## src/rtl/uart_arb_pkg.sv

```systemverilog
// Shared types, constants and the round-robin pick helper for the UART transmit arbiter.
package uart_arb_pkg;

  typedef enum logic [1:0] {
    IDLE,
    HDR,
    DATA,
    TXW
  } arb_state_t;

  // Upper nibble of the per-packet channel-tag header byte.
  localparam logic [3:0] HDR_MAGIC = 4'hA;

  // First set bit of req at or after ptr, wrapping at n (not at 8). Returns ptr if none is set.
  function automatic logic [2:0] rr_pick(input logic [7:0] req, input logic [2:0] ptr,
                                         input int unsigned n);
    logic [2:0]  pick;
    logic        found;
    int unsigned idx;
    pick  = ptr;
    found = 1'b0;
    for (int unsigned i = 0; i < 8; i++) begin
      idx = 32'(ptr) + i;
      if (idx >= n) idx = idx - n;
      if (!found && (i < n) && req[idx[2:0]]) begin
        pick  = idx[2:0];
        found = 1'b1;
      end
    end
    return pick;
  endfunction

endpackage

```

## src/rtl/uart_tx_arbiter_if.sv

```systemverilog
// Requester byte streams plus the UART transmit handshake shared by the arbiter.
interface uart_tx_arbiter_if #(
  parameter int unsigned N_REQ = 4
);
  logic [N_REQ-1:0]   req_valid;
  logic [8*N_REQ-1:0] req_data;
  logic [N_REQ-1:0]   req_last;
  logic [N_REQ-1:0]   req_ready;
  logic               uart_transmit;
  logic [7:0]         uart_tx_byte;
  logic               uart_is_transmitting;

  // master: byte sources and the UART; slave: the arbiter.
  modport master (
    output req_valid, req_data, req_last, uart_is_transmitting,
    input  req_ready, uart_transmit, uart_tx_byte
  );

  modport slave (
    input  req_valid, req_data, req_last, uart_is_transmitting,
    output req_ready, uart_transmit, uart_tx_byte
  );
endinterface

```

## src/rtl/rr_picker.sv

```systemverilog
// Registered round-robin priority encoder: holds the rr pointer and the latched grant.
module rr_picker
  import uart_arb_pkg::*;
#(
  parameter int unsigned N_REQ = 4
) (
  input  logic             clk,
  input  logic             rst,
  input  logic [N_REQ-1:0] req_i,
  input  logic             pick_i,
  input  logic             adv_i,
  output logic [2:0]       grant_id_o
);

  logic [2:0] ptr_q;
  logic [2:0] grant_q;

  // Latch a new grant on pick; move the pointer past the current grant on release.
  always_ff @(posedge clk) begin
    if (rst) begin
      ptr_q   <= 3'd0;
      grant_q <= 3'd0;
    end else begin
      if (pick_i) grant_q <= rr_pick(8'(req_i), ptr_q, N_REQ);
      if (adv_i)  ptr_q   <= (grant_q == 3'(N_REQ - 1)) ? 3'd0 : grant_q + 3'd1;
    end
  end

  assign grant_id_o = grant_q;

endmodule

```

## src/rtl/uart_tx_arbiter.sv

```systemverilog
// Shares one UART transmitter between N_REQ byte streams, round-robin per packet,
// with an optional channel-tag header byte and an idle watchdog on stalled grants.
module uart_tx_arbiter
  import uart_arb_pkg::*;
#(
  parameter int unsigned N_REQ    = 4,
  parameter int unsigned TAG_EN   = 1,
  parameter int unsigned IDLE_MAX = 1024
) (
  input  logic             clk,
  input  logic             rst,
  uart_tx_arbiter_if.slave bus,
  output logic [2:0]       grant_id,
  output logic             busy,
  output logic             abort_pulse,
  output logic [2:0]       abort_id
);

  localparam int unsigned CntW = $clog2(IDLE_MAX + 1);

  arb_state_t      state_q;
  logic [7:0]      tx_byte_q;
  logic            transmit_q;
  logic            last_q;
  logic            hdr_done_q;
  logic            guard_q;
  logic            abort_pulse_q;
  logic [2:0]      abort_id_q;
  logic [CntW-1:0] idle_cnt_q;

  logic             sel_valid;
  logic             sel_last;
  logic [7:0]       sel_data;
  logic [N_REQ-1:0] ready_w;
  logic             xfer;
  logic             abort_now;
  logic             txw_done;
  logic             pick_en;
  logic             adv_en;

  // Route the granted requester's stream; ready only to the grant, only in DATA with UART free.
  always_comb begin
    sel_valid = 1'b0;
    sel_last  = 1'b0;
    sel_data  = 8'h00;
    ready_w   = '0;
    for (int unsigned i = 0; i < N_REQ; i++) begin
      if (grant_id == 3'(i)) begin
        sel_valid  = bus.req_valid[i];
        sel_last   = bus.req_last[i];
        sel_data   = bus.req_data[8*i +: 8];
        ready_w[i] = (state_q == DATA) && !bus.uart_is_transmitting;
      end
    end
  end

  assign xfer      = (state_q == DATA) && !bus.uart_is_transmitting && sel_valid;
  assign abort_now = (state_q == DATA) && !sel_valid && (idle_cnt_q == CntW'(IDLE_MAX - 1));
  assign txw_done  = (state_q == TXW) && !guard_q && !bus.uart_is_transmitting;
  // A frame left running by a reset must finish before anyone is granted.
  assign pick_en   = (state_q == IDLE) && (|bus.req_valid) && !bus.uart_is_transmitting;
  assign adv_en    = (txw_done && last_q && !hdr_done_q) || abort_now;

  rr_picker #(
    .N_REQ (N_REQ)
  ) u_picker (
    .clk        (clk),
    .rst        (rst),
    .req_i      (bus.req_valid),
    .pick_i     (pick_en),
    .adv_i      (adv_en),
    .grant_id_o (grant_id)
  );

  // Packet FSM with registered UART strobe/byte, watchdog counter and abort report.
  always_ff @(posedge clk) begin
    if (rst) begin
      state_q       <= IDLE;
      tx_byte_q     <= 8'h00;
      transmit_q    <= 1'b0;
      last_q        <= 1'b0;
      hdr_done_q    <= 1'b0;
      guard_q       <= 1'b0;
      abort_pulse_q <= 1'b0;
      abort_id_q    <= 3'd0;
      idle_cnt_q    <= '0;
    end else begin
      transmit_q    <= 1'b0;
      abort_pulse_q <= 1'b0;
      unique case (state_q)
        IDLE: begin
          idle_cnt_q <= '0;
          hdr_done_q <= 1'b0;
          if (pick_en) state_q <= (TAG_EN != 0) ? HDR : DATA;
        end
        HDR: begin
          tx_byte_q  <= {HDR_MAGIC, 1'b0, grant_id};
          transmit_q <= 1'b1;
          hdr_done_q <= 1'b1;
          guard_q    <= 1'b1;
          state_q    <= TXW;
        end
        DATA: begin
          if (xfer) begin
            tx_byte_q  <= sel_data;
            last_q     <= sel_last;
            hdr_done_q <= 1'b0;
            transmit_q <= 1'b1;
            guard_q    <= 1'b1;
            idle_cnt_q <= '0;
            state_q    <= TXW;
          end else if (abort_now) begin
            abort_pulse_q <= 1'b1;
            abort_id_q    <= grant_id;
            idle_cnt_q    <= '0;
            state_q       <= IDLE;
          end else if (!sel_valid && (idle_cnt_q != '1)) begin
            idle_cnt_q <= idle_cnt_q + 1'b1;
          end
        end
        TXW: begin
          // The UART only raises is_transmitting after seeing the strobe, so skip one cycle.
          if (guard_q) begin
            guard_q <= 1'b0;
          end else if (txw_done) begin
            state_q <= (last_q && !hdr_done_q) ? IDLE : DATA;
          end
        end
        default: state_q <= IDLE;
      endcase
    end
  end

  assign bus.req_ready     = ready_w;
  assign bus.uart_transmit = transmit_q;
  assign bus.uart_tx_byte  = tx_byte_q;
  assign busy              = (state_q != IDLE);
  assign abort_pulse       = abort_pulse_q;
  assign abort_id          = abort_id_q;

endmodule
```

## src/flat_wrapper.sv

```systemverilog
// flat-port wrapper written by rule: the top's interface ports become plain ports
module uart_tx_arbiter_flat import uart_arb_pkg::*;
#(
  parameter int unsigned N_REQ    = 4,
  parameter int unsigned TAG_EN   = 1,
  parameter int unsigned IDLE_MAX = 1024
)
  (clk, rst, grant_id, busy, abort_pulse, abort_id, bus_req_valid, bus_req_data, bus_req_last, bus_uart_is_transmitting, bus_req_ready, bus_uart_transmit, bus_uart_tx_byte);
  uart_tx_arbiter_if #(.N_REQ(N_REQ)) bus_i ();
  input  logic clk;
  input  logic rst;
  output logic [2:0] grant_id;
  output logic busy;
  output logic abort_pulse;
  output logic [2:0] abort_id;
  input wire logic [$bits(bus_i.req_valid)-1:0] bus_req_valid;
  input wire logic [$bits(bus_i.req_data)-1:0] bus_req_data;
  input wire logic [$bits(bus_i.req_last)-1:0] bus_req_last;
  input wire logic [$bits(bus_i.uart_is_transmitting)-1:0] bus_uart_is_transmitting;
  output wire logic [$bits(bus_i.req_ready)-1:0] bus_req_ready;
  output wire logic [$bits(bus_i.uart_transmit)-1:0] bus_uart_transmit;
  output wire logic [$bits(bus_i.uart_tx_byte)-1:0] bus_uart_tx_byte;
  assign bus_i.req_valid = bus_req_valid;
  assign bus_i.req_data = bus_req_data;
  assign bus_i.req_last = bus_req_last;
  assign bus_i.uart_is_transmitting = bus_uart_is_transmitting;
  assign bus_req_ready = bus_i.req_ready;
  assign bus_uart_transmit = bus_i.uart_transmit;
  assign bus_uart_tx_byte = bus_i.uart_tx_byte;
  uart_tx_arbiter #(.N_REQ(N_REQ), .TAG_EN(TAG_EN), .IDLE_MAX(IDLE_MAX)) u_core (.clk(clk), .rst(rst), .bus(bus_i), .grant_id(grant_id), .busy(busy), .abort_pulse(abort_pulse), .abort_id(abort_id));
endmodule
```

## config.mk

```make
export PLATFORM = ihp-sg13g2
export DESIGN_NAME = uart_tx_arbiter_flat
export DESIGN_NICKNAME = d
export VERILOG_FILES = /design/src/rtl/uart_arb_pkg.sv /design/src/rtl/uart_tx_arbiter_if.sv /design/src/rtl/rr_picker.sv /design/src/rtl/uart_tx_arbiter.sv /design/src/flat_wrapper.sv
export SDC_FILE = /design/constraint.sdc
export NUM_CORES = 1
export LEC_CHECK = 0
export CORE_MARGIN = 25
export CORE_UTILIZATION = 35
export DETAILED_ROUTE_END_ITERATION = 12
export DONT_BUFFER_PORTS = 1
export GPL_ROUTABILITY_DRIVEN = 0
export GPL_TIMING_DRIVEN = 0
export PLACE_DENSITY = 0.52
export SLEW_MARGIN = 20
export SYNTH_ARGS = -nofsm -noshare
export SYNTH_HDL_FRONTEND = slang
export SYNTH_HIERARCHICAL = 1
export SYNTH_SLANG_ARGS = --single-unit
```

## constraint.sdc

```tcl
create_clock -name clk -period 2.4 [get_ports clk]
set_input_delay 0.48 -clock clk [delete_from_list [all_inputs] [get_ports clk]]
set_output_delay 0.48 -clock clk [all_outputs]
set_load 0.02 [all_outputs]
```

# Word level (Yosys, flattened, before mapping)
# Cells that the tools add are included.
totals:
  register_bits: 35
  in_bits: 43
  output_inout_bits: 21
  word_cells: 153
op_classes:
  add_sub_neg: 9
  magnitude_cmp: 8
  n_eq_ne: 14
  muxes: 70
  n_bitwise: 2
  reduce_logical: 39
op_table:
  columns: ["operator", "count"]
  rows:
  - ["$mux W3", 17]
  - ["$mux W8", 5]
  - ["$mux W11", 3]
  - ["$mux W1", 29]
  - ["$pmux W11 S2", 1]
  - ["$lt A3 B4 Y1 const B", 4]
  - ["$pmux W8 S2", 1]
  - ["$logic_and A1 B1 Y1", 15]
  - ["$bmux W1 S3", 4]
  - ["$ge A4 B3 Y1 const B", 3]
  - ["$mux W2", 6]
  - ["$sub A3 B3 Y3 const B", 4]
  - ["$add A11 B1 Y11 const B", 1]
  - ["$eq A11 B10 Y1 const B", 1]
  - ["$ne A11 B11 Y1 const B", 1]
  - ["$reduce_and A2 Y1", 5]
  - ["$add A3 B2 Y4 const B", 2]
  - ["$pmux W2 S4", 1]
  - ["$logic_not A1 Y1", 7]
  - ["$eq A3 B2 Y1 const B", 2]
  - ["$ne A2 B1 Y1 const B", 3]
  - ["$pmux W1 S3", 2]
  - ["$reduce_bool A2 Y1", 3]
  - ["$reduce_bool A3 Y1", 2]
  - ["other kinds (18)", 20]

# Longest topological paths before layout
# Gate-level depths: netlist of run 1.
logic_depth:
  word_depth: 23
  ltp_mapped: 9
  depth_no_buf: 8

# By module
# The synthesis of run 1 kept the hierarchy.
modules_own_cells:
  columns: ["module", "instances", "cells_each", "area_each_um2", "seq_area_each_um2"]
  rows:
  - ["uart_tx_arbiter", 1, 208, 3429.1, 1420.7]
  - ["rr_picker", 1, 76, 1026.8, 293.9]

# Worst setup path after synthesis of run 1
# Ideal clock, no wire load.
synth_path:
  path_kind: "flip-flop to flip-flop"
  start: "register u_core.u_picker.grant_q[1] (netlist: u_core/u_picker/grant_id_o[1])"
  end: "register u_core.u_picker.ptr_q[2]"
  setup_time_ns: 0.124
  arrival_ns: 1.329
  required_time_ns: 2.276
  setup_slack_ns: 0.948
  path_stages_with_launch: 8
  path_buffers: 1
  path_cell_list: "dfrbpq_1 > buf_4 > mux2_1 > a22oi_1 > nand4_1 > nand2_1 > nand3_1 > a21oi_1"
synth_between:
  elab_chain_cells: 9
synth_rtl:
  columns: ["item", "line_no", "rtl"]
  rows:
  - ["start, declared", "rr_picker.sv:16", "logic [2:0] grant_q;"]
  - ["start signal, assigned", "rr_picker.sv:24", "if (pick_i) grant_q <= rr_pick(8'(req_i), ptr_q, N_REQ);"]
  - ["$logic_not A3 Y1", "uart_tx_arbiter.sv:48", "if (grant_id == 3'(i)) begin"]
  - ["$mux W1 (3 in a row)", "uart_tx_arbiter.sv:48", null]
  - ["$mux W1 *", "uart_tx_arbiter.sv:48", null]
  - ["$logic_not A1 Y1 *", "uart_tx_arbiter.sv:58", "assign abort_now = (state_q == DATA) && !sel_valid && (idle_cnt_q == CntW'(IDLE_MAX - 1));"]
  - ["$logic_and A1 B1 Y1 * (2 in a row)", "uart_tx_arbiter.sv:58", null]
  - ["$logic_or A1 B1 Y1 *", "uart_tx_arbiter.sv:62", "assign adv_en = (txw_done && last_q && !hdr_done_q) || abort_now;"]
  - ["via u_core.adv_en", "uart_tx_arbiter.sv:39", "logic adv_en;"]
  - ["end signal, assigned", "rr_picker.sv:25", "if (adv_i) ptr_q <= (grant_q == 3'(N_REQ - 1)) ? 3'd0 : grant_q + 3'd1;"]
  - ["end, declared", "rr_picker.sv:15", "logic [2:0] ptr_q;"]
# Mark *: on every way through the listed nets, which the timed path passes. The rest lies on a longest branch.
# A chain may end at the register's enable or synchronous reset.

# Worst setup path in the final report of run 1
layout_path:
  start: "register u_core.u_picker.grant_q[0] (netlist: u_core/u_picker/grant_id_o[0])"
  end: "output port bus_req_ready[1]"
layout_between:
  elab_chain_cells: 2
layout_rtl:
  columns: ["item", "line_no", "rtl"]
  rows:
  - ["$eq A3 B1 Y1", "uart_tx_arbiter.sv:48", null]
  - ["$mux W1", "uart_tx_arbiter.sv:48", null]
  - ["end, declared", "flat_wrapper.sv:20", "output wire logic [$bits(bus_i.req_ready)-1:0] bus_req_ready;"]
# No other way between the ends.

==> results summary, run 1 <==
Clock-pin slew was measured on the worst setup and hold paths at 0.04 ns. The number of distinct library cell variants in the gate-level netlist after synthesis is 33. The share of the synthesized area in compound gates (AO/OA/AOI/OAI) is 13.6%. After synthesis, the largest family of logic cells by area is simple AND/OR/NAND/NOR gates. The largest total area in the synthesized netlist belongs to sg13g2_dfrbpq_1. The mean routed wirelength per cell came out at 27.3 um. The total of warnings raised by yosys came out at 5. Synthesis inferred 35 register bits.

The I/O pin count came out at 64. For this run, the top clock speed supported by timing is 0.503 GHz. The summed negative setup slack over all endpoints came out at 0 ns.

Clock latency on the worst-skew pair, taken at its later pin, is 0.23 ns. The number of antenna diodes in the final layout is 0. The count of endpoints failing setup in the final report is 0. The horizontal die dimension came out at 163 um. Entering global routing, the biggest net connects 12 pins. The post-route worst setup slack came out at 0.414 ns. The peak ir drop on the vdd network came out at 5420 uV.

In this run the remaining antenna-violating nets after routing total 0. The share of the clock period used by the worst path came out at 82.8%. The hold violation count in the final report came to 0.

The type of the setup path with the least slack is register to output pin. The arrival time reported for the critical path endpoint is 1.51 ns. The total number of vias is 2097.

The worst setup path is captured at an output pin. Routed signal wires occupy layers up through Metal5. The worst clock skew is 0.00415 ns.

Once the clock tree was built, the resizer swapped 0 gates to a different size. The flow ran to the end, and the final reports show no timing, DRC or antenna violations. The cts-stage hold buffer count came out at 0. The average footprint of a synthesized cell came out at 15.7 sq um.

The area fraction of the dominant cell type after synthesis came out at 38.5%. Summing the sequential cell areas from Yosys gives 38.5% of the chip area. The number of violations reported at the end of detailed-routing iteration 0 came out at 117. TritonCTS created 9 clock buffers. The area inside the core boundary came out at 12300 sq um. The root buffer cell chosen for the clock tree is sg13g2_buf_4. Using the TritonRoute via totals, the vias-per-cell ratio works out to 6.10.

The reported max-cap violation count is 0. The total setup buffers inserted after CTS is 0. The layout filler cell count is 798. After synthesis, the cell types taking the most area are sg13g2_dfrbpq_1 38%, sg13g2_mux4_1 8.6%, sg13g2_nor2_1 4.9%. The worst path needs 1.99 ns of the cycle, external delays included. The CTS tree is built. The post-layout total power is 1.35 mW.

The post-synthesis instance total came out at 284. The number of max-fanout violations in the final report is 0. In the synthesized netlist, mux cells make up 11.8% of the area.

The post-synthesis xor/xnor area fraction is 0.977%. The proportion of layout cells with a drive suffix above 1 is 5.81%. The area enclosed by the die boundary is 26500 sq um. For this floorplan the total number of well-tap instances is 0. The remaining routing DRC violations is 0. The layout-stage area growth over the synthesis result is 11.0%. The count of buffers inserted at the top-level ports came out at 0.

The worst setup path is launched from a register. The final net count is 384. The area used by sequential logic in the layout came out at 1710 sq um. The tightest min-delay check is of the input pin to register type. The site row count came out at 29.

The wire length the detailed router placed on Metal2 is 5.29 mm. The initial standard-cell utilization of the core is 36.2%. The number of antenna violations at the first check in global routing is 0.

The maximum clock path buffer count is 2. The cell area after synthesis came out at 4460 sq um. Setup repair after global routing left no endpoint under its margin.

After detailed routing, the total wire length is 9.38 mm. The top fanout value on the critical path is 8. The height of the chip came out at 163 um.

The first-pass iteration count of the detailed router is 4. The wire length on Metal4 came out at 45 um. The max-slew violation count came to 0. The wire length of the first global-routing pass is 14.8 mm.

Wire segments on Metal3 add up to 4.04 mm in the final route. The H-tree level count is 3. Detailed placement ended at an HPWL of 7.71 mm. The multi-input logic area is 2440 sq um.

The aggregate global routing overflow is 0. The data required time at the worst endpoint is 1.92 ns. Global routing consumed, over all layers together, 5.05% of the routing resources.

The number of global-route vias before repair came out at 2222. The cell area power density is 273 nW/um^2. The post-synthesis simple-gate area fraction is 28.3%. The worst slack at placement is 0.361 ns. Headroom to the max-slew limit came out at 83.0%. The number of clock sinks seen by CTS came out at 35. For the pin with the worst max-slew slack, the measured transition is 0.426 ns.

The leakage power is 474 nW.
-- synthesized netlist by cell type --
master	number
sg13g2_a21oi_1	23
sg13g2_nand4_1	11
sg13g2_a21o_1	7
sg13g2_a22oi_1	6
sg13g2_buf_2	3
sg13g2_nor2_1	30
sg13g2_xnor2_1	2
sg13g2_o21ai_1	14
sg13g2_or4_1	3
sg13g2_nor2b_1	8
sg13g2_nand3_1	11
sg13g2_nor3_2	1
sg13g2_buf_8	3
sg13g2_or2_1	3
sg13g2_a221oi_1	8
sg13g2_buf_4	1
sg13g2_tiehi	2
sg13g2_buf_16	1
sg13g2_and2_1	14
sg13g2_nand2b_1	9
sg13g2_mux2_1	8
sg13g2_and3_1	4
sg13g2_nor4_2	2
sg13g2_nand2_1	23
sg13g2_dfrbpq_1	35
sg13g2_or3_1	3
sg13g2_nor4_1	1
sg13g2_buf_1	6
sg13g2_xor2_1	1
sg13g2_mux4_1	10
sg13g2_nor3_1	12
sg13g2_inv_1	16
sg13g2_nand3b_1	3
-- registers in the layout (all words and copies together), names as in the netlist --
| name | cells |
|---|---|
| u_core/u_picker/grant_id_o | 3 |
| u_core/abort_id | 3 |
| u_core/idle_cnt_q | 11 |
| u_core/guard_q | 1 |
| u_core/bus.uart_transmit | 1 |
| u_core/hdr_done_q | 1 |
| u_core/bus.uart_tx_byte | 8 |
| u_core/last_q | 1 |
| u_core/u_picker/ptr_q | 3 |
| u_core/state_q | 2 |
| u_core/abort_pulse | 1 |
-- per-stage QoR --
step           hold WS (ns)  instances  area [sq um]  utilization (%)
2_1_floorplan         0.276        317          4700                -
3_3_place_gp          0.296        317          4700             38.1
3_5_place_dp          0.304        330          4790             38.9
4_1_cts               0.297        344          4950             40.2
5_1_grt               0.280        344          4950             40.2
6_report              0.306        344          4950             40.2
-- routing by layer --
layer	global-route usage [%]	vias up
Metal1	-	1143
Metal2	12.7	931
Metal3	7.99	21
Metal4	0	2
Metal5	0	-
-- critical path, cell delays in order, from the launching register on --
cell and delay (ns):
sg13g2_dfrbpq_1 0.30, sg13g2_buf_2 0.16, sg13g2_buf_1 0.25, sg13g2_buf_8 0.15, sg13g2_buf_1 0.17, sg13g2_inv_1 0.06, sg13g2_nor2_1 0.19
-- power breakdown --
group          internal (mW)  switching (mW)  total [mW]
combinational         0.0953           0.112       0.207
sequential             0.830          0.0283       0.859
clock                  0.143           0.142       0.286
-- worst paths after layout --
check                                                end  cells past startpoint  slack (ns)                           from
worst max-delay path                    bus_req_ready[1]                      6        0.41  u_core/u_picker/grant_id_o[0]
worst min-delay path            u_core/u_picker/ptr_q[2]                      1        0.31                            rst
worst max register to register  u_core/u_picker/ptr_q[2]                      8        0.42  u_core/u_picker/grant_id_o[0]
worst min register to register             u_core/last_q                      2        0.31                  u_core/last_q
-- cells by family after synthesis --
family,Yosys count
other cells,2
flops,35
mux,18
xor+xnor,3
compound gates,58
simple gates,138
buf+inv,30
-- final cells by class --
class,instances,area share (%)
Inverter,16,1.76
Clock inverter,5,0.550
Sequential cell,35,34.7
Timing Repair Buffer,13,1.91
Tie cell,35,5.13
Multi-Input combinational cell,217,49.3
Clock buffer,9,2.64
Buffer,14,4.07
-- placed cells by master, fill, tap and decap left out --
master / count
sg13g2_a221oi_1: 8
sg13g2_mux4_1: 10
sg13g2_mux2_1: 8
sg13g2_xor2_1: 1
sg13g2_nor4_1: 1
sg13g2_o21ai_1: 14
sg13g2_buf_4: 10
sg13g2_inv_1: 21
sg13g2_a21o_1: 7
sg13g2_nor2b_1: 8
sg13g2_buf_8: 3
sg13g2_or2_1: 3
sg13g2_buf_1: 19
sg13g2_nor2_1: 30
sg13g2_nand3_1: 11
sg13g2_nand2b_1: 9
sg13g2_buf_2: 3
sg13g2_nand4_1: 11
sg13g2_buf_16: 1
sg13g2_xnor2_1: 2
sg13g2_a22oi_1: 6
sg13g2_or3_1: 3
sg13g2_or4_1: 3
sg13g2_tiehi: 35
sg13g2_and2_1: 14
sg13g2_nor4_2: 2
sg13g2_dfrbpq_1: 35
sg13g2_nor3_2: 1
sg13g2_nor3_1: 12
sg13g2_nand3b_1: 3
sg13g2_and3_1: 4
sg13g2_a21oi_1: 23
sg13g2_nand2_1: 23
Power figures use the tool's default switching activity.
==> run 2: changes to the inputs <==
--- a/config.mk
+++ b/config.mk
@@ -5,6 +5,7 @@
 export SDC_FILE = /design/constraint.sdc
 export NUM_CORES = 1
 export LEC_CHECK = 0
+export ABC_AREA = 1
 export CORE_MARGIN = 25
 export CORE_UTILIZATION = 35
 export DETAILED_ROUTE_END_ITERATION = 12
==> constraint.sdc (replaced) <==
create_clock -name clk -period 2.05 [get_ports clk]
set_input_delay 0.41 -clock clk [delete_from_list [all_inputs] [get_ports clk]]
set_output_delay 0.41 -clock clk [all_outputs]
set_load 0.02 [all_outputs]
==> results summary, run 2 <==
The total number of vias is 2162 (+3.1%). The switching portion of total power came out at 33.5% (+13 points). The aggregate global routing overflow came out at 0 (unchanged). The area enclosed by the die boundary came to 25300 sq um (-4.6%). The transition at the pin with the smallest max-transition slack is 0.394 ns (-0.0320 ns).

The largest individual stage delay along the critical path comes from the cell sg13g2_dfrbpq_1. The clock latency on the worst-skew pair came out at 0.22 ns (about the same). The number of violations reported at the end of detailed-routing iteration 0 is 71 (-39%).

The area growth from synthesis to layout is 12.6%. The worst hold path begins at rst. The share of the clock period used by the worst path is 91.8%. The clock power share is 13.9% (-7.3 points).

The post-synthesis instance total was 317 (+12%). The number of tap cells added at floorplan is 0 (unchanged). The worst setup path is launched from a register. The number of cells on the worst hold path came out at 1 (unchanged). The critical path's largest stage delay came to 0.17 ns (-0.13 ns).

The mean routed wirelength per cell came out at 25.7 um (-5.8%). The number of clock sinks seen by CTS is 35 (unchanged). The count of endpoints failing setup in the final report is 0 (unchanged).

The arrival time reported for the critical path endpoint is 1.98 ns (+0.47 ns). TritonCTS built the clock tree. The remaining routing DRC violations came out at 0 (unchanged). The I/O pin count came to 64 (unchanged). The area fraction of the dominant cell type after synthesis came to 41.2% (+2.7 points). The height of the chip is 159 um (-2.3%). The max-slew violation count came out at 0 (unchanged). The total wire length came out at 9.73 mm (+3.7%). The site row count is 28 (-3.4%).

The critical path endpoint category is a register. The first-pass iteration count of the detailed router came out at 4 (unchanged). For hold timing, the worst endpoint is u_core/abort_pulse. The count of buffers inserted at the top-level ports is 0 (unchanged).

The H-tree level count came out at 3 (unchanged). The half-perimeter wire length after placement is 7.97 mm (+3.5%). The post-route antenna net violation count came out at 0 (unchanged). The number of flip-flops in the largest register came to 11 (unchanged). The clock-pin slew on the worst setup and hold paths came out at 0.04 ns (about the same).

The setup slack on the worst flop-to-flop path came to 0.17 ns (-0.25 ns). The tightest slew margin relative to the limit is 84.3% (+1.3 points). The most used flip-flop cell after synthesis is sg13g2_dfrbpq_1.

sg13g2_nand2_1 is the most common cell in the netlist. The family with the most delay on the worst path is simple AND/OR/NAND/NOR gates. The number of distinct library cell variants in the gate-level netlist after synthesis is 29 (-12%).

The maximum clock path buffer count is 2 (unchanged). The sequential element share of the synthesized area is 41.2% (+2.7 points). The total of warnings raised by yosys is 5 (unchanged). In this run the critical register-to-register path is captured at u_core/idle_cnt_q[7].

The area inside the core boundary is 11500 sq um (-6.7%). The hold violation count in the final report is 0 (unchanged). The number of placed cells counting well taps came out at 363 (+10%). The final non-filler cell total came out at 379 (+10%). The initial standard-cell utilization of the core is 36.2% (+0.044 points). In this run the critical register-to-register path is launched from u_core/u_picker/grant_id_o[0]. The number of antenna cells inserted was 0 (unchanged).

The cell area after synthesis is 4160 sq um (-6.6%). The net load switching power came out at 0.810 mW (+190%). By count the netlist is led by 49 x sg13g2_nand2_1, 37 x sg13g2_a21oi_1, 36 x sg13g2_inv_1. The peak ir drop on the vdd network is 4130 uV (-24%).

The leakage power is 434 nW (-8.5%). The post-detailed-route via-to-cell ratio came out at 5.70 (-6.4%). The maximum number of pins on one net before global-route repair is 9 (-3). Clock tree synthesis selected as its root buffer the cell sg13g2_buf_4. The average footprint of a synthesized cell is 13.1 sq um (-16%). The design internal power is 1.61 mW (+51%). Summed over all instances, the cell type with the most area after synthesis is sg13g2_dfrbpq_1. The end-of-flow core utilization is 40.8% (+0.63 points). The number of global-route vias before repair came out at 2312 (+4.1%). The hold slack is 0.246 ns (-0.0600 ns). The achievable frequency is 0.531 GHz. The library cell used most frequently in the layout, excluding fill and tap cells, is sg13g2_nand2_1. The total global-route track usage came out at 5.38% (+0.34 points). The min-delay analysis places its worst path in the category input pin to register. The number of antenna violations at the first check in global routing is 0 (unchanged). The final net count was 419 (+9.1%). The depth of the worst register-to-register path came out at 14 (+6). The top fanout value on the critical path is 8 (unchanged). The number of max-fanout violations in the final report is 0 (unchanged).

By area the synthesized netlist is led by sg13g2_dfrbpq_1 41%, sg13g2_nand2_1 8.5%, sg13g2_a21oi_1 8.1%. The reported max-cap violation count is 0 (unchanged). The run finished with clean final reports. Setup repair after global routing left no endpoint under its margin. The CTS buffer count came out at 9 (unchanged).

The proportion of layout cells with a drive suffix above 1 is 10.3% (+4.5 points). The wire length of the first global-routing pass came out at 15.2 mm (+2.7%). The library cells used most frequently in the layout, excluding fill and tap cells, are 49 x sg13g2_nand2_1, 41 x sg13g2_inv_1, 37 x sg13g2_a21oi_1. The post-layout total power came out at 2.42 mW (+79%).

The worst path buffer plus inverter count came out at 5 (unchanged). The horizontal die dimension came out at 159 um (-2.3%). Ranked by flip-flop count, first place goes to u_core/idle_cnt_q.

The cell area power density is 516 nW/um^2 (+89%). The cts-stage hold buffer count is 0 (unchanged). The setup path with the least slack is of type register to register. The worst clock skew came out at 0.00455 ns (+0.000400 ns). The shortest clock period the worst path allows after layout is 1.88 ns. Walking the worst path, the cells encountered are buf_2, buf_2, nand3_1, o21ai_1, nor2_2, nor2_2, nor2_2, buf_2, nor2b_2, nand2_2, buf_8, buf_1, nand3_1, a21oi_1. The data required time at the worst endpoint is 2.15 ns (+0.23 ns). The proportion of power drawn by combinational gates came out at 30.9% (+16 points).

The fraction of power consumed by sequential logic came to 55.2% (-8.3 points). The flip-flop and latch count after synthesis is 35 (unchanged).
==> run 2: cell types whose count changed after synthesis, sizes merged, moves of 9 or more <==
cell   delta
inv      +23
nand2    +32
nand3    +21
mux4     -10
a21oi    +16
o21ai     +9
and2     -14
==> run 2: cell type report <==
class / count / area (sq um)
fill: 754 / 6790
multi-input combinational: 232 / 2090
inverter: 39 / 221
clock buffer: 9 / 131
tie: 35 / 254
timing repair buffer: 15 / 114
sequential: 35 / 1720
clock inverter: 5 / 27.2
buffer: 9 / 129
==> run 2: cells by family (layout without fill, tap and decap cells) <==
group                     after synthesis  after routing  synth area share, %
and+or+nand+nor                       148            148                 29.9
AOI/OAI and AO/OA                      81             81                 19.0
buffers and inverters                  48             77                 8.42
DFF                                    35             35                 41.2
xor gates and xnor gates                3              3                 1.05
other                                   2             35                0.349
==> run 2: how the worst max path moves through the flow <==
stage,start,to,slack (ns),depth (start not counted)
after floorplan,u_core/u_picker/grant_id_o[1],u_core/idle_cnt_q[2],0.64,12
after CTS,u_core/u_picker/grant_id_o[1],u_core/idle_cnt_q[7],0.04,14
after global placement,u_core/u_picker/grant_id_o[2],u_core/idle_cnt_q[2],0.20,12
final,u_core/u_picker/grant_id_o[0],u_core/idle_cnt_q[7],0.17,14
after detailed placement,u_core/u_picker/grant_id_o[0],u_core/idle_cnt_q[7],-0.18,14
after global routing,u_core/u_picker/grant_id_o[0],u_core/idle_cnt_q[5],0.02,15
==> run 2: timing repair <==
| item | in CTS | in global routing |
|---|---|---|
| pin swaps | 2 | 0 |
| gates resized for setup | 2 | 5 |
| endpoints found under the setup margin | 10 | 9 |
| setup buffers | 2 | 0 |
==> run 2: routing by layer <==
| metal | up-vias | wire length, um | share of wire, % | global-route usage, % |
|---|---|---|---|---|
| Metal1 | 1174 | - | - | - |
| Metal2 | 968 | 4670 | 48 | 11.8 |
| Metal3 | 20 | 5010 | 51 | 9.90 |
| Metal4 | 0 | 52 | 0.53 | 0 |
| Metal5 | - | 0 | 0 | 0 |
==> run 2: power by group through the flow <==
| stage | registers (mW) | clock network (mW) | logic, mW |
|---|---|---|---|
| floorplan | 1.31 | 0 | 0.541 |
| global placement | 1.37 | 0 | 0.677 |
| detailed placement | 1.35 | 0 | 0.732 |
| CTS | 1.34 | 0.353 | 0.741 |
| global route | 1.36 | 0.385 | 0.853 |
| finish | 1.34 | 0.337 | 0.747 |
==> run 2: metrics by stage <==
stage / setup TNS [ns] / setup slack (ns) / area [sq um]
2_1_floorplan: 0 / 0.637 / 4400
3_5_place_dp: -1.36 / -0.181 / 4490
3_3_place_gp: 0 / 0.203 / 4400
4_1_cts: 0 / 0.0422 / 4670
6_report: 0 / 0.167 / 4690
5_1_grt: 0 / 0.0172 / 4690
==> run 3: changes to the inputs <==
--- a/config.mk
+++ b/config.mk
@@ -7,12 +7,12 @@
 export LEC_CHECK = 0
 export ABC_AREA = 1
 export CORE_MARGIN = 25
-export CORE_UTILIZATION = 35
+export CORE_UTILIZATION = 45
 export DETAILED_ROUTE_END_ITERATION = 12
 export DONT_BUFFER_PORTS = 1
 export GPL_ROUTABILITY_DRIVEN = 0
 export GPL_TIMING_DRIVEN = 0
-export PLACE_DENSITY = 0.52
+export PLACE_DENSITY = 0.63
 export SLEW_MARGIN = 20
 export SYNTH_ARGS = -nofsm -noshare
 export SYNTH_HDL_FRONTEND = slang
==> constraint.sdc (replaced) <==
create_clock -name clk -period 2.05 [get_ports clk]
set_input_delay 0.41 -clock clk [delete_from_list [all_inputs] [get_ports clk]]
set_output_delay 0.41 -clock clk [all_outputs]
set_load 0.1 [all_outputs]
==> results summary, run 3 (same netlist as run 2, synthesis figures left out) <==
The post-route antenna net violation count is 0 (unchanged). The peak ir drop on the vdd network is 7250 uV (+75%). The cell area power density is 587 nW/um^2 (+14%).

The number of clock sinks seen by CTS came to 35 (unchanged). The critical path's largest stage delay came out at 0.35 ns (+0.18 ns). Among cell families on the critical path, the largest total delay comes from simple AND/OR/NAND/NOR gates. The worst setup path is launched from a register. The CTS buffer count is 9 (unchanged). The H-tree level count came out at 3 (unchanged). The hold slack came out at 0.240 ns (-0.00655 ns).

The fraction of power consumed by sequential logic came out at 57.6% (+2.4 points). The design internal power came out at 1.62 mW (+0.70%). The post-layout total power is 2.77 mW (+14%).

The max-slew violation count was 0 (unchanged). The total wire length is 9.60 mm (-1.3%). The slowest stage of the critical path is the sg13g2_dfrbpq_2 cell.

The register bank with the most flops is u_core/idle_cnt_q. The flow ran to the end, and the final reports show no timing, DRC or antenna violations. The clock power share is 12.1% (-1.8 points). The shortest clock period the worst path allows after layout is 1.92 ns (+0.0357 ns). The remaining routing DRC violations came out at 0 (unchanged).

The count of buffers inserted at the top-level ports is 0 (unchanged). In the layout the commonest cells are 49 x sg13g2_nand2_1, 40 x sg13g2_inv_1, 37 x sg13g2_a21oi_1. The first-pass iteration count of the detailed router came out at 4 (unchanged). The aggregate global routing overflow came to 0 (unchanged). The number of violations reported at the end of detailed-routing iteration 0 came out at 84 (+18%).

The wire length of the first global-routing pass came to 15.0 mm (-1.7%). The worst min-delay path category is input pin to register. The horizontal die dimension was 146 um (-8.1%). The hold violation count in the final report came out at 0 (unchanged). The multi-input logic area is 2110 sq um (+0.69%). The critical path goes through nor3_1, buf_1, buf_2, inv_1, nor2_2. The critical path endpoint category is an output pin. Setup repair after global routing left no endpoint under its margin. The number of antenna cells inserted came out at 0 (unchanged). The tightest slew margin relative to the limit is 81.3% (-3.0 points). The number of placed cells counting well taps came out at 362 (-0.28%). The final net count is 418 (-0.24%). The initial standard-cell utilization of the core is 46.1% (+9.9 points).

The reported max-cap violation count is 0 (unchanged). The data required time at the worst endpoint is 1.64 ns (-0.51 ns). In this run the clock root is driven by a sg13g2_buf_4. TritonCTS built the clock tree. The mean routed wirelength per cell came out at 25.4 um (-1.1%).

The area used by sequential logic in the layout is 1720 sq um (unchanged). The transition at the pin with the smallest max-transition slack came out at 0.469 ns (+0.0741 ns). The proportion of layout cells with a drive suffix above 1 was 12.4% (+2.1 points). The site row count came out at 25 (-11%). The leakage power came out at 282 nW (-35%). The worst path buffer plus inverter count was 3 (-2). The critical path is of the register to output pin type.

The post-detailed-route via-to-cell ratio came out at 5.89 (+3.2%). The arrival time reported for the critical path endpoint is 1.51 ns (-0.47 ns). The number of antenna violations at the first check in global routing is 0 (unchanged). The number of flip-flops in the largest register came out at 11 (unchanged).

The layout filler cell count is 560 (-26%). The total global-route track usage is 6.32% (+0.94 points). The clock latency on the worst-skew pair is 0.23 ns (about the same). The final non-filler cell total came to 378 (-0.26%). The number of tap cells added at floorplan is 0 (unchanged). Leaving out fill and tap cells, the most frequent cell in the layout is sg13g2_nand2_1.

The number of max-fanout violations in the final report came out at 0 (unchanged). The total number of vias came out at 2226 (+3.0%). The area inside the core boundary is 9030 sq um (-21%). The net load switching power is 1.15 mW (+42%).

The end-of-flow core utilization came out at 52.2% (+11 points). The proportion of power drawn by combinational gates came out at 30.2% (-0.7 points). The maximum clock path buffer count came out at 2 (unchanged). The share of the clock period used by the worst path is 93.6% (+1.7 points).

The I/O pin count came out at 64 (unchanged). The height of the chip came out at 146 um (-8.1%). The count of endpoints failing setup in the final report is 0 (unchanged). The top fanout value on the critical path was 8 (unchanged). The area enclosed by the die boundary came out at 21400 sq um (-16%).

The worst clock skew came out at 0.00396 ns (-0.000592 ns). The clock-pin slew on the worst setup and hold paths is 0.04 ns (about the same). The half-perimeter wire length after placement is 7.77 mm (-2.5%). The summed negative setup slack over all endpoints came out at 0 ns (unchanged). The number of global-route vias before repair is 2291 (-0.91%). The layout-stage area growth over the synthesis result came out at 13.3%. The achievable frequency is 0.521 GHz (-1.9%). The switching portion of total power is 41.4% (+8.0 points). The maximum number of pins on one net before global-route repair is 9 (unchanged).
-- run 3: metrics by stage --
stage          instance area (sq um)  worst slack (ns)
3_5_place_dp                    4490            -0.458
5_1_grt                         4720            0.0385
4_1_cts                         4680            0.0132
3_3_place_gp                    4400            -0.263
6_report                        4720             0.132
2_1_floorplan                   4400            0.0373
-- run 3: area by class of cell --
type | count | share of cell area, %
multi-input cells | 232 | 44.7
flip-flops and latches | 35 | 36.4
tie cells | 35 | 5.39
inverters | 39 | 4.73
clock buffers | 9 | 2.77
plain buffers | 9 | 2.77
repair buffers | 14 | 2.65
clock inverters | 5 | 0.577
-- run 3: timing repair --
item	4_1_cts	5_1_grt
pin swaps	3	3
setup buffers	1	1
hold buffers	0	0
endpoints found under the setup margin	29	12
gates resized for setup	9	8
-- run 3: power groups by stage --
stage          clock network [mW]  registers (mW)  logic (mW)
2_1_floorplan                   0            1.58       0.601
3_3_place_gp                    0            1.63       0.731
3_5_place_dp                    0            1.61       0.802
4_1_cts                     0.351            1.60       0.819
5_1_grt                     0.374            1.61       0.937
6_report                    0.336            1.59       0.836
-- run 3: path summary, 6_finish.rpt --
check / startpoint / end / slack (ns) / depth (start not counted)
worst max-delay path: u_core/u_picker/grant_id_o[1] / bus_req_ready[0] / 0.13 / 5
worst min-delay path: rst / u_core/abort_pulse / 0.24 / 1
worst max register to register: u_core/u_picker/grant_id_o[2] / u_core/idle_cnt_q[9] / 0.19 / 13
worst min register to register: u_core/last_q / u_core/last_q / 0.30 / 2
-- run 3: metal layers --
layer | GRT usage, % | vias to the layer above | wire length [um]
Metal1 | - | 1174 | -
Metal2 | 15.6 | 999 | 4860
Metal3 | 10.3 | 53 | 4410
Metal4 | 0 | 0 | 334
Metal5 | 0 | - | 0
